===== src/rtl/reset_sequencer_pf.sv =====
// reset_sequencer_pf: staged per-channel fabric reset release gated by PLL lock and device init
module reset_sequencer_pf #(
    parameter int NUM_CH     = 4,
    parameter int STAGE_DLY  = 16,
    parameter int LOCK_FILT  = 8,
    parameter int MIN_ASSERT = 32
) (
    input  logic              CLK,
    input  logic              EXT_RST_N,
    input  logic              PLL_LOCK,
    input  logic              INIT_DONE,
    input  logic              SW_RST_REQ,
    input  logic              FF_US_RESTORE,
    output logic [NUM_CH-1:0] FABRIC_RESET_N,
    output logic              ALL_RELEASED,
    output logic [1:0]        STATE,
    output logic [7:0]        LOCK_LOSS_CNT
);
    localparam int HW  = (MIN_ASSERT > 1) ? $clog2(MIN_ASSERT) : 1;
    localparam int FW  = (LOCK_FILT > 1) ? $clog2(LOCK_FILT) : 1;
    localparam int STW = (STAGE_DLY > 1) ? $clog2(STAGE_DLY) : 1;
    localparam int CW  = (NUM_CH > 1) ? $clog2(NUM_CH) : 1;
    localparam logic [HW-1:0]  HOLD_LAST  = HW'(MIN_ASSERT - 1);
    localparam logic [FW-1:0]  FILT_LAST  = FW'(LOCK_FILT - 1);
    localparam logic [STW-1:0] STAGE_LAST = STW'(STAGE_DLY - 1);
    localparam logic [CW-1:0]  CH_LAST    = CW'(NUM_CH - 1);

    typedef enum logic [1:0] {
        HOLD      = 2'd0,
        WAIT_LOCK = 2'd1,
        RELEASE   = 2'd2,
        RUN       = 2'd3
    } state_t;

    logic [1:0]        rst_sync;
    logic [1:0]        pll_sync;
    logic [1:0]        init_sync;
    logic              INTERNAL_RST_N;
    logic              qual;
    logic              loss;
    state_t            state, state_nxt;
    logic [HW-1:0]     hold_cnt, hold_nxt;
    logic [FW-1:0]     filt_cnt, filt_nxt;
    logic [STW-1:0]    stage_cnt, stage_nxt;
    logic [CW-1:0]     ch_idx, ch_nxt;
    logic [NUM_CH-1:0] fab_q, fab_nxt;
    logic [7:0]        loss_cnt, loss_nxt;

    assign INTERNAL_RST_N = rst_sync[1];
    assign qual           = pll_sync[1] & init_sync[1];
    assign loss           = ~qual & (state == RELEASE || state == RUN);
    assign FABRIC_RESET_N = fab_q | {NUM_CH{FF_US_RESTORE}};
    assign ALL_RELEASED   = (state == RUN);
    assign STATE          = state;
    assign LOCK_LOSS_CNT  = loss_cnt;

    // Reset asserts at once and releases two clocks later; lock/init inputs are double-flopped
    always_ff @(posedge CLK or negedge EXT_RST_N) begin
        if (!EXT_RST_N) begin
            rst_sync  <= '0;
            pll_sync  <= '0;
            init_sync <= '0;
        end else begin
            rst_sync  <= {rst_sync[0], 1'b1};
            pll_sync  <= {pll_sync[0], PLL_LOCK};
            init_sync <= {init_sync[0], INIT_DONE};
        end
    end

    // Sequencer state, counters and registered channel resets
    always_ff @(posedge CLK or negedge INTERNAL_RST_N) begin
        if (!INTERNAL_RST_N) begin
            state     <= HOLD;
            hold_cnt  <= '0;
            filt_cnt  <= '0;
            stage_cnt <= '0;
            ch_idx    <= '0;
            fab_q     <= '0;
            loss_cnt  <= '0;
        end else begin
            state     <= state_nxt;
            hold_cnt  <= hold_nxt;
            filt_cnt  <= filt_nxt;
            stage_cnt <= stage_nxt;
            ch_idx    <= ch_nxt;
            fab_q     <= fab_nxt;
            loss_cnt  <= loss_nxt;
        end
    end

    // Next state: freeze beats abort (request or qualifier loss) beats normal progression
    always_comb begin
        state_nxt = state;
        hold_nxt  = '0;
        filt_nxt  = '0;
        stage_nxt = '0;
        ch_nxt    = ch_idx;
        fab_nxt   = fab_q;
        loss_nxt  = loss_cnt;
        if (FF_US_RESTORE) begin
            hold_nxt  = hold_cnt;
            filt_nxt  = filt_cnt;
            stage_nxt = stage_cnt;
        end else if (state != HOLD && (SW_RST_REQ || loss)) begin
            state_nxt = HOLD;
            ch_nxt    = '0;
            fab_nxt   = '0;
            loss_nxt  = (loss && loss_cnt != 8'hff) ? loss_cnt + 8'd1 : loss_cnt;
        end else begin
            case (state)
                HOLD: begin
                    if (!SW_RST_REQ) begin
                        if (hold_cnt == HOLD_LAST) state_nxt = WAIT_LOCK;
                        else hold_nxt = hold_cnt + 1'b1;
                    end
                end
                WAIT_LOCK: begin
                    if (qual) begin
                        if (filt_cnt == FILT_LAST) state_nxt = RELEASE;
                        else filt_nxt = filt_cnt + 1'b1;
                    end
                end
                RELEASE: begin
                    if (stage_cnt == STAGE_LAST) begin
                        fab_nxt = fab_q | (NUM_CH'(1) << ch_idx);
                        if (ch_idx == CH_LAST) begin
                            state_nxt = RUN;
                            ch_nxt    = '0;
                        end else begin
                            ch_nxt = ch_idx + 1'b1;
                        end
                    end else begin
                        stage_nxt = stage_cnt + 1'b1;
                    end
                end
                default: ;
            endcase
        end
    end
endmodule


===== config.mk =====
export PLATFORM = asap7
export DESIGN_NAME = reset_sequencer_pf
export DESIGN_NICKNAME = d
export VERILOG_FILES = /design/src/rtl/reset_sequencer_pf.sv
export SDC_FILE = /design/constraint.sdc
export NUM_CORES = 1
export LEC_CHECK = 0
export BUFFER_PORTS_ARGS = -buffer_cell BUFx2_ASAP7_75t_R
export CAP_MARGIN = 40
export CORE_MARGIN = 1
export CORE_UTILIZATION = 62
export CORNER = BC
export DETAILED_ROUTE_END_ITERATION = 8
export PLACE_DENSITY_LB_ADDON = 0.05
export SLEW_MARGIN = 10
export SYNTH_ARGS = -nofsm -noshare
export SYNTH_HDL_FRONTEND = slang
export SYNTH_SLANG_ARGS = --single-unit

===== constraint.sdc =====
# times in ps, capacitances in fF
create_clock -name CLK -period 350 [get_ports CLK]
set_input_delay 70 -clock CLK [delete_from_list [all_inputs] [get_ports CLK]]
set_output_delay 70 -clock CLK [all_outputs]
set_load 10 [all_outputs]

==> results of run 1 <==
## flip-flops by register name, indices dropped and copies added, names as in the netlist
| register | flops |
|---|---|
| LOCK_LOSS_CNT | 8 |
| STATE | 2 |
| ch_idx | 2 |
| fab_q | 4 |
| filt_cnt | 3 |
| hold_cnt | 5 |
| init_sync | 2 |
| pll_sync | 2 |
| rst_sync | 2 |
| stage_cnt | 4 |
## cell type report
cell class | instances | area (um^2)
Sequential cell | 34 | 12.9
Multi-Input combinational cell | 99 | 10.2
Fill cell | 200 | 9.64
Timing Repair Buffer | 22 | 1.69
Tie cell | 35 | 1.53
Tap cell | 46 | 1.34
Inverter | 23 | 1.04
Clock buffer | 6 | 0.539
## power groups by stage
stage / registers (mW) / logic [mW] / clock network [mW]
floorplan: 0.223 / 0.252 / 0
global placement: 0.234 / 0.282 / 0
detailed placement: 0.236 / 0.286 / 0
CTS: 0.232 / 0.287 / 0.0766
global route: 0.236 / 0.295 / 0.0805
finish: 0.233 / 0.287 / 0.0752
## per-stage QoR
step | power (mW) | setup WS (ps) | util, % | hold WS (ps)
finish | 0.595 | 127 | 75.2 | 25.5
global route | 0.611 | 122 | 75.2 | 22.8
CTS | 0.596 | 127 | 74.9 | 25.1
detailed placement | 0.522 | 123 | 73.5 | 32.3
global placement | 0.516 | 126 | 73.5 | 30.9
floorplan | 0.475 | 142 | - | 30.8
## logic make-up after synthesis
group / after synthesis / share of synthesized area [%]
compound gates: 36 / 15.7
xor+xnor: 9 / 6.05
buf+inv: 27 / 5.75
flops: 34 / 52.4
other cells: 1 / 0.178
simple gates: 54 / 19.9
## placed cells by master, fill, tap and decap left out, types with 7 or more instances in the layout
cell type / n
DFFASRHQNx1: 34
OA21x2: 10
NAND2x1: 7
OR3x1: 10
NOR2x1: 13
INVx1: 21
TIEHIx1: 35
BUFx2: 25
AO21x1: 7
OAI21x1: 9
OR4x1: 11
## layer usage
| layer | vias up | track usage [%] |
|---|---|---|
| M7 | - | 0 |
| M6 | 0 | 0 |
| M5 | 0 | 3.14 |
| M4 | 19 | 3.35 |
| M3 | 94 | 17.3 |
| M2 | 895 | 15.4 |
| M1 | 610 | - |
## final timing paths
path | from | to | slack (ps) | depth (start not counted)
setup / recovery | STATE[1] | STATE[1] | 127 | 2
min in group CLK | PLL_LOCK | pll_sync[0] | 30 | 1
max in group asynchronous | rst_sync[1] | filt_cnt[1] | 248 | 2
hold / removal | EXT_RST_N | rst_sync[1] | 26 | 1
setup reg to reg | stage_cnt[0] | fab_q[2] | 162 | 5
hold reg to reg | init_sync[0] | init_sync[1] | 32 | 1
==> flow_summary_export.csv, run 1 <==
group,metric,value,unit
outcome,status,"finished, final reports clean",
critical_path,startpoint_type,"flip-flop",
sta,hold_viol,0,
critical_path,crit_type,"reg -> out",
critical_path,crit_path_top_delay_cell,"DFFASRHQNx1",
synth,synth_cells,161,
synth,synth_most_common_cell,"DFFASRHQNx1",
sta,setup_viol,0,
sta,fmax,4.48,GHz
pwr,intPower,0.314,mW
pwr,p_leak,12.9,nW
floorplan,fp.dieH,8.30,um
sta,drv_slew,0,
critical_path,crit_family,"flip-flops",
placement,placedInstanceArea,28.6,um^2
floorplan,die_w,8.30,um
clocking,clock-sinks,34,
synth,ys_top_cells_by_count,"34 x DFFASRHQNx1, 21 x INVx1, 13 x NOR2x1, 11 x OR4x1",
sta,slew_headroom,69.9,%
synth,yosysTopAreaCell,"DFFASRHQNx1",
floorplan,core-area,38.9,um^2
pwr,max-vdd-ir-drop,0.00524,V
detailed_routing,maxUsedRoutingLayer,"M5",
pwr,clock_power_share,12.6,%
critical_path,critical_path_required,280,ps
clocking,cts_tree,"built",
run,cap_violations,0,
clocking,clock_path_buffers,2,
detailed_routing,drc_errors,0,
detailed_routing,first_iter_violations,17,
synth,synth_area_leaders,"DFFASRHQNx1 52%, NOR2x1 4.6%, OR4x1 4.6%",
critical_path,cp_num_buf_inv,2,
critical_path,cp-end-kind,"output port",
detailed_routing,first_pass_iters,3,
global_route,overflow,0,
placement,port_buffers,20,
min_path,hold_path.class,"in -> async",
floorplan,die_area,68.8,um^2
placement,dp.cells,258,
sta,period_minus_slack,223,ps
critical_path,path_cells,"INVx2, BUFx2",
pwr,p_comb_share,48.2,%
clocking,ctsHoldBuffers,0,
sta,period_share,63.7,%
clocking,cts_buffers,5,
synth,syn-cell-area,24.6,um^2
pwr,switchingPower,0.281,mW
detailed_routing,wl_m4,31,um
clocking,ctsResizeCount,0,
detailed_routing,antenna_left,0,
clocking,postCtsSetupBuffers,0,
pwr,power.density,20300,nW/um^2
synth,yosysWarnings,1,
critical_path,path_max_fanout,9,
synth,synth_ff_type,"DFFASRHQNx1",
layout,antenna_cells,0,
detailed_routing,vias,1618,
floorplan,top_level_ports,21,
critical_path,critical_path_arrival,153,ps
critical_path,slowest_delay,68,ps
detailed_routing,routedWlPerCell,1.54,um
sta,rsz0062_at_grt,"false",
layout,synthToLayoutAreaGrowth,19.0,%
detailed_routing,viasPerCell,6.11,
synth,netlist.area_leader.share,52.4,%
global_route,grt_pass1_vias,1561,
layout,fin_area,29.3,um^2
global_route,grt_first_pass_wirelength,687,um
sta,worst-slew-pin-transition,96.2,ps
clocking,cts-htree-levels,2,
placement,place_hpwl,318,um
pwr,switching_share,47.2,%
synth,ys_ff_latch,34,
layout,nets,226,
layout,fin_cells,265,
global_route,grtUsageTotal,7.99,%
detailed_routing,wl,407,um
clocking,clk_latency,37,ps
synth,yosysUniqueCellTypes,26,
sta,setup_tns,0,ps
clocking,ctsRootBufferMaster,"BUFx2",
global_route,grt_max_degree,29,
pwr,seqPwrFrac,39.1,%
detailed_routing,dr_wl_m3,224,um
synth,ys_async_sr_fraction,100,%
synth,syn-mean-instance-area,0.153,um^2
layout,post_route_cells_drive_above_1_share,26.5,%
detailed_routing,wl_m2,135,um
floorplan,start_util,63.2,%
placement,gp_congestion,0.506,
synth,ys_seq_area_share,52.4,%
floorplan,rows,23,
clocking,clkTransAtPathRegs,20,ps
sta,clock_skew,2.95,ps
Power figures use the tool's default switching activity.
==> inputs of run 2 (changes only) <==
- CORE_UTILIZATION: 62 -> 52
- clock period: 350 -> 182 ps (I/O delays scaled with it)
==> run 2 against run 1 <==
Compared with the run above:
- count of clock-buffer cells in the layout is 2 higher
- first-iteration DRC count is 94% higher
- sequential power is 75% higher
- non-clock buffer count is 18 higher
- worst setup slack worse by 120 ps
- global-route usage is 0.64 points lower
- critical path depth is 1 higher
- utilization is 7.3 points lower
- wire length is 6.1% higher
- design area is 6.6% higher
- critical endpoint unchanged
- highest routed layer unchanged
==> flow_summary_export.csv, run 2 (synthesis gave the netlist of run 1 again) <==
group,metric,value,unit
sta,period_share,96.6,%
layout,post_route_cells_drive_above_1_share,32.6,%
critical_path,slowest_delay,47,ps
pwr,power.density,40400,nW/um^2
detailed_routing,first_pass_iters,2,
global_route,grtUsageTotal,7.35,%
sta,period_minus_slack,176,ps
detailed_routing,routedWlPerCell,1.49,um
sta,clock_skew,2.94,ps
critical_path,cp-end-kind,"output port",
floorplan,fp.dieH,8.88,um
placement,port_buffers,20,
floorplan,core-area,45.9,um^2
detailed_routing,maxUsedRoutingLayer,"M5",
clocking,cts_tree,"built",
clocking,clock-sinks,34,
critical_path,rr_startpoint,"STATE[1]",
floorplan,top_level_ports,21,
layout,nets,244,
layout,final_util,67.9,%
clocking,cts_buffers,5,
sta,worst-slew-pin-transition,64.2,ps
clocking,clock_path_buffers,2,
sta,hold_viol,0,
detailed_routing,viasPerCell,5.82,
detailed_routing,dr_wl_m3,235,um
clocking,ctsRootBufferMaster,"BUFx2",
pwr,p_leak,14.8,nW
critical_path,critical_path_required,146,ps
critical_path,path_max_fanout,3,
critical_path,crit_path_top_delay_cell,"DFFASRHQNx1",
sta,rsz0062_at_grt,"false",
floorplan,die_w,8.88,um
critical_path,critical_path_arrival,139,ps
detailed_routing,wl,432,um
detailed_routing,antenna_left,0,
sta,slew_headroom,79.9,%
pwr,max-vdd-ir-drop,0.00576,V
clocking,clkTransAtPathRegs,23,ps
global_route,grt_pass1_vias,1640,
layout,final_common_cell,"TIEHIx1",
run,cap_violations,0,
global_route,grt_max_degree,29,
layout,synthToLayoutAreaGrowth,26.9,%
outcome,status,"finished, final reports clean",
detailed_routing,wl_m2,151,um
critical_path,startpoint_type,"flip-flop",
detailed_routing,wl_m4,32,um
global_route,overflow,0,
floorplan,rows,25,
sta,setup_viol,0,
clocking,cts-htree-levels,2,
placement,place_hpwl,336,um
critical_path,crit_type,"reg -> out",
sta,drv_slew,0,
critical_path,startpoint,"STATE[1]",
sta,fmax,5.69,GHz
floorplan,die_area,78.8,um^2
layout,layout_common_cells,"35 x TIEHIx1, 34 x DFFASRHQNx1, 27 x BUFx2, 21 x INVx1, 19 x BUFx3",
layout,antenna_cells,0,
detailed_routing,vias,1682,
critical_path,path_cells,"BUFx3, INVx2, BUFx2",
detailed_routing,first_iter_violations,33,
min_path,hold_path.class,"in -> async",
layout,largest_reg_flops,8,
placement,gp_congestion,0.536,
sta,setup_tns,0,ps
global_route,grt_first_pass_wirelength,730,um
floorplan,start_util,53.5,%
detailed_routing,drc_errors,0,
clocking,clk_latency,37,ps
-- run 2: worst paths after layout --
path | to | slack (ps) | cells past startpoint
setup reg to reg | fab_q[2] | 7 | 6
max in group asynchronous | LOCK_LOSS_CNT[3] | 112 | 2
hold / removal | init_sync[0] | 2 | 2
setup / recovery | STATE[1] | 6 | 3
hold reg to reg | init_sync[1] | 32 | 1
min in group CLK | init_sync[0] | 7 | 2
-- run 2: where the power goes --
group / total, mW / switching (mW) / internal (mW) / leakage (nW)
clock: 0.197 / 0.0911 / 0.105 / 0.641
sequential: 0.407 / 0.0690 / 0.338 / 3.79
combinational: 0.657 / 0.402 / 0.255 / 10.3
total: 1.26 / 0.563 / 0.698 / 14.8
-- run 2: final cells by class --
cell class	instances	area, um^2
tie cells	35	1.53
inverters	23	1.04
repair buffers	40	3.19
clock buffers	8	0.846
multi-input cells	99	10.2
flip-flops and latches	34	12.9
well taps	50	1.46
fillers	261	14.7
-- run 2: layer usage --
layer	vias to the layer above	global-route usage, %
M3	73	16.0
M2	943	15.2
M4	17	2.48
M6	0	0
M7	-	0
M5	0	1.94
M1	649	-
-- run 2: repair_timing --
action                                  CTS  global route
cloned                                    0             0
setup buffers                             2             0
gates resized for setup                   0             2
hold buffers                              3             0
pin swaps                                 0             0
endpoints found under the hold margin     8             0
endpoints found under the setup margin    2             2
-- run 2: stage by stage --
step	setup WS [ps]	power (mW)	area (um^2)	hold slack [ps]	instances
final	6.15	1.26	31.2	2.09	289
after floorplan	1.26	0.913	26.1	19.5	195
after detailed placement	11.3	1.05	29.9	31.5	276
after global routing	1.50	1.30	31.2	1.20	289
after CTS	1.64	1.26	31.2	1.79	289
after global placement	13.8	1.04	29.9	30.9	276
-- run 2: critical path: cells and delay by family, from the launching register on --
kind / cells / cell delay [ps]
buf+inv: 3 / 54
flops: 1 / 47
==> inputs of run 3 (changes only) <==
- CORE_UTILIZATION: 52 -> 58
- clock period: 182 -> 200 ps (I/O delays scaled with it)
==> run 3 against run 2 <==
Compared with the run above:
- critical path depth is 1 lower
- worst hold slack better by 1.5 ps
- non-clock buffer count is 9 lower
- flip-flop and latch count stayed put
- via count is 3.2% lower
- register-to-register slack better by 11 ps
- die area is 8.1% lower
- count of clock-buffer cells in the layout is 2 lower
- worst setup slack better by 1.8 ps
- sequential share of layout area is 1.6 points higher
- global-route usage is 0.61 points higher
- largest cell class unchanged
- largest power group unchanged
==> flow_summary_export.csv, run 3 (synthesis gave the netlist of run 1 again) <==
group,metric,value,unit
outcome,status,"finished, final reports clean",
floorplan,top_level_ports,21,
sta,period_share,96.0,%
critical_path,crit_type,"reg -> out",
placement,place_hpwl,317,um
detailed_routing,routedWlPerCell,1.48,um
critical_path,critical_path_arrival,152,ps
layout,fin_area,30.0,um^2
sta,setup_tns,0,ps
critical_path,rr_startpoint,"STATE[1]",
global_route,grt_pass1_vias,1561,
global_route,overflow,0,
sta,period_minus_slack,192,ps
floorplan,die_w,8.51,um
clocking,clock-sinks,34,
global_route,grt_first_pass_wirelength,707,um
detailed_routing,first_pass_iters,2,
layout,seq_area,12.9,um^2
placement,pre_cts_ws,20.5,ps
detailed_routing,wl_m4,40,um
pwr,power.density,35500,nW/um^2
sta,slew_headroom,77.5,%
pwr,p_leak,13.6,nW
detailed_routing,wl_m2,142,um
critical_path,startpoint_type,"flip-flop",
layout,nets,235,
global_route,m4_usage,2.92,%
detailed_routing,vias,1629,
layout,final_common_cell,"TIEHIx1",
clocking,cts_buffers,5,
detailed_routing,dr_wl_m3,211,um
global_route,gr-usage-m3,16.1,%
layout,antenna_cells,0,
sta,hold_viol,0,
clocking,clkTransAtPathRegs,25,ps
critical_path,path_max_fanout,8,
placement,gp_congestion,0.510,
detailed_routing,drc_errors,0,
floorplan,core-area,40.2,um^2
layout,post_route_cells_drive_above_1_share,30.0,%
detailed_routing,antenna_left,0,
sta,fmax,5.21,GHz
floorplan,die_area,72.4,um^2
global_route,grt-busiest-layer,"M2",
floorplan,start_util,61.1,%
layout,largest_reg_flops,8,
pwr,total_power,1.07,mW
critical_path,critical_path_required,160,ps
layout,synthToLayoutAreaGrowth,22.1,%
critical_path,startpoint,"STATE[1]",
sta,rsz0062_at_grt,"false",
floorplan,rows,23,
sta,worst-slew-pin-transition,72.0,ps
global_route,grt_max_degree,29,
layout,multiInputGateArea,10.2,um^2
sta,setup_ws,8.00,ps
placement,port_buffers,20,
clocking,clk_latency,38,ps
global_route,grtUsageTotal,7.96,%
global_route,use_m2,17.1,%
placement,placedInstanceArea,29.1,um^2
sta,setup_viol,0,
clocking,cts-htree-levels,2,
floorplan,fp.dieH,8.51,um
layout,n_fill_cell,208,
clocking,clock_path_buffers,2,
sta,drv_slew,0,
pwr,max-vdd-ir-drop,0.00944,V
sta,clock_skew,3.76,ps
critical_path,cp-end-kind,"output port",
layout,layout_common_cells,"35 x TIEHIx1, 34 x DFFASRHQNx1, 29 x BUFx2, 21 x INVx1, 13 x NOR2x1",
detailed_routing,first_iter_violations,27,
run,cap_violations,0,
detailed_routing,wl,409,um
clocking,cts_tree,"built",
detailed_routing,viasPerCell,5.90,
clocking,ctsRootBufferMaster,"BUFx2",
min_path,hold_path.class,"in -> async",
==> run 3: cell type report <==
class | instances | area share [%]
Timing Repair Buffer | 31 | 7.92
Clock inverter | 2 | 0.535
Clock buffer | 6 | 1.46
Multi-Input combinational cell | 99 | 34.1
Tap cell | 46 | 4.47
Inverter | 23 | 3.45
Sequential cell | 34 | 43.0
Tie cell | 35 | 5.10
==> run 3: path summary, 6_finish.rpt <==
| kind | to | slack (ps) | cells past startpoint |
|---|---|---|---|
| max reg2reg | LOCK_LOSS_CNT[4] | 18 | 4 |
| max in group asynchronous | LOCK_LOSS_CNT[4] | 127 | 2 |
| min reg2reg | rst_sync[1] | 31 | 1 |
| min | rst_sync[1] | 4 | 2 |
| max | STATE[1] | 8 | 2 |
| min in group CLK | init_sync[0] | 9 | 2 |
==> run 3: timing repair <==
item | in CTS | in global routing
hold buffers | 3 | 0
hold endpoints to repair | 8 | 0
endpoints found under the setup margin | 0 | 1
gates resized for setup | 0 | 0
setup buffers | 0 | 1
==> run 3: power by group <==
part / total, mW / leakage, nW / internal, mW / switching [mW]
Sequential: 0.394 / 3.79 / 0.307 / 0.0864
Combinational: 0.537 / 9.47 / 0.202 / 0.335
Clock: 0.135 / 0.375 / 0.0459 / 0.0894
Total: 1.07 / 13.6 / 0.555 / 0.511
==> run 3: stage by stage <==
stage	std cells	hold slack (ps)	util, %
after global placement	264	30.9	72.3
after floorplan	195	23.1	-
after global routing	276	2.46	74.6
after CTS	275	3.68	74.3
after detailed placement	264	31.1	72.3
final	276	3.57	74.6
==> run 3: worst max-delay path: stages, from the launching register on <==
cell and delay (ps):
DFFASRHQNx1 66, INVx2 17, BUFx2 29
==> run 3: routing by layer <==
layer  share of wire (%)  up-vias
M1                     -      629
M2                    35      888
M3                    52       95
M4                   9.8       17
M5                   3.7        0
M6                     0        0
M7                     0        -
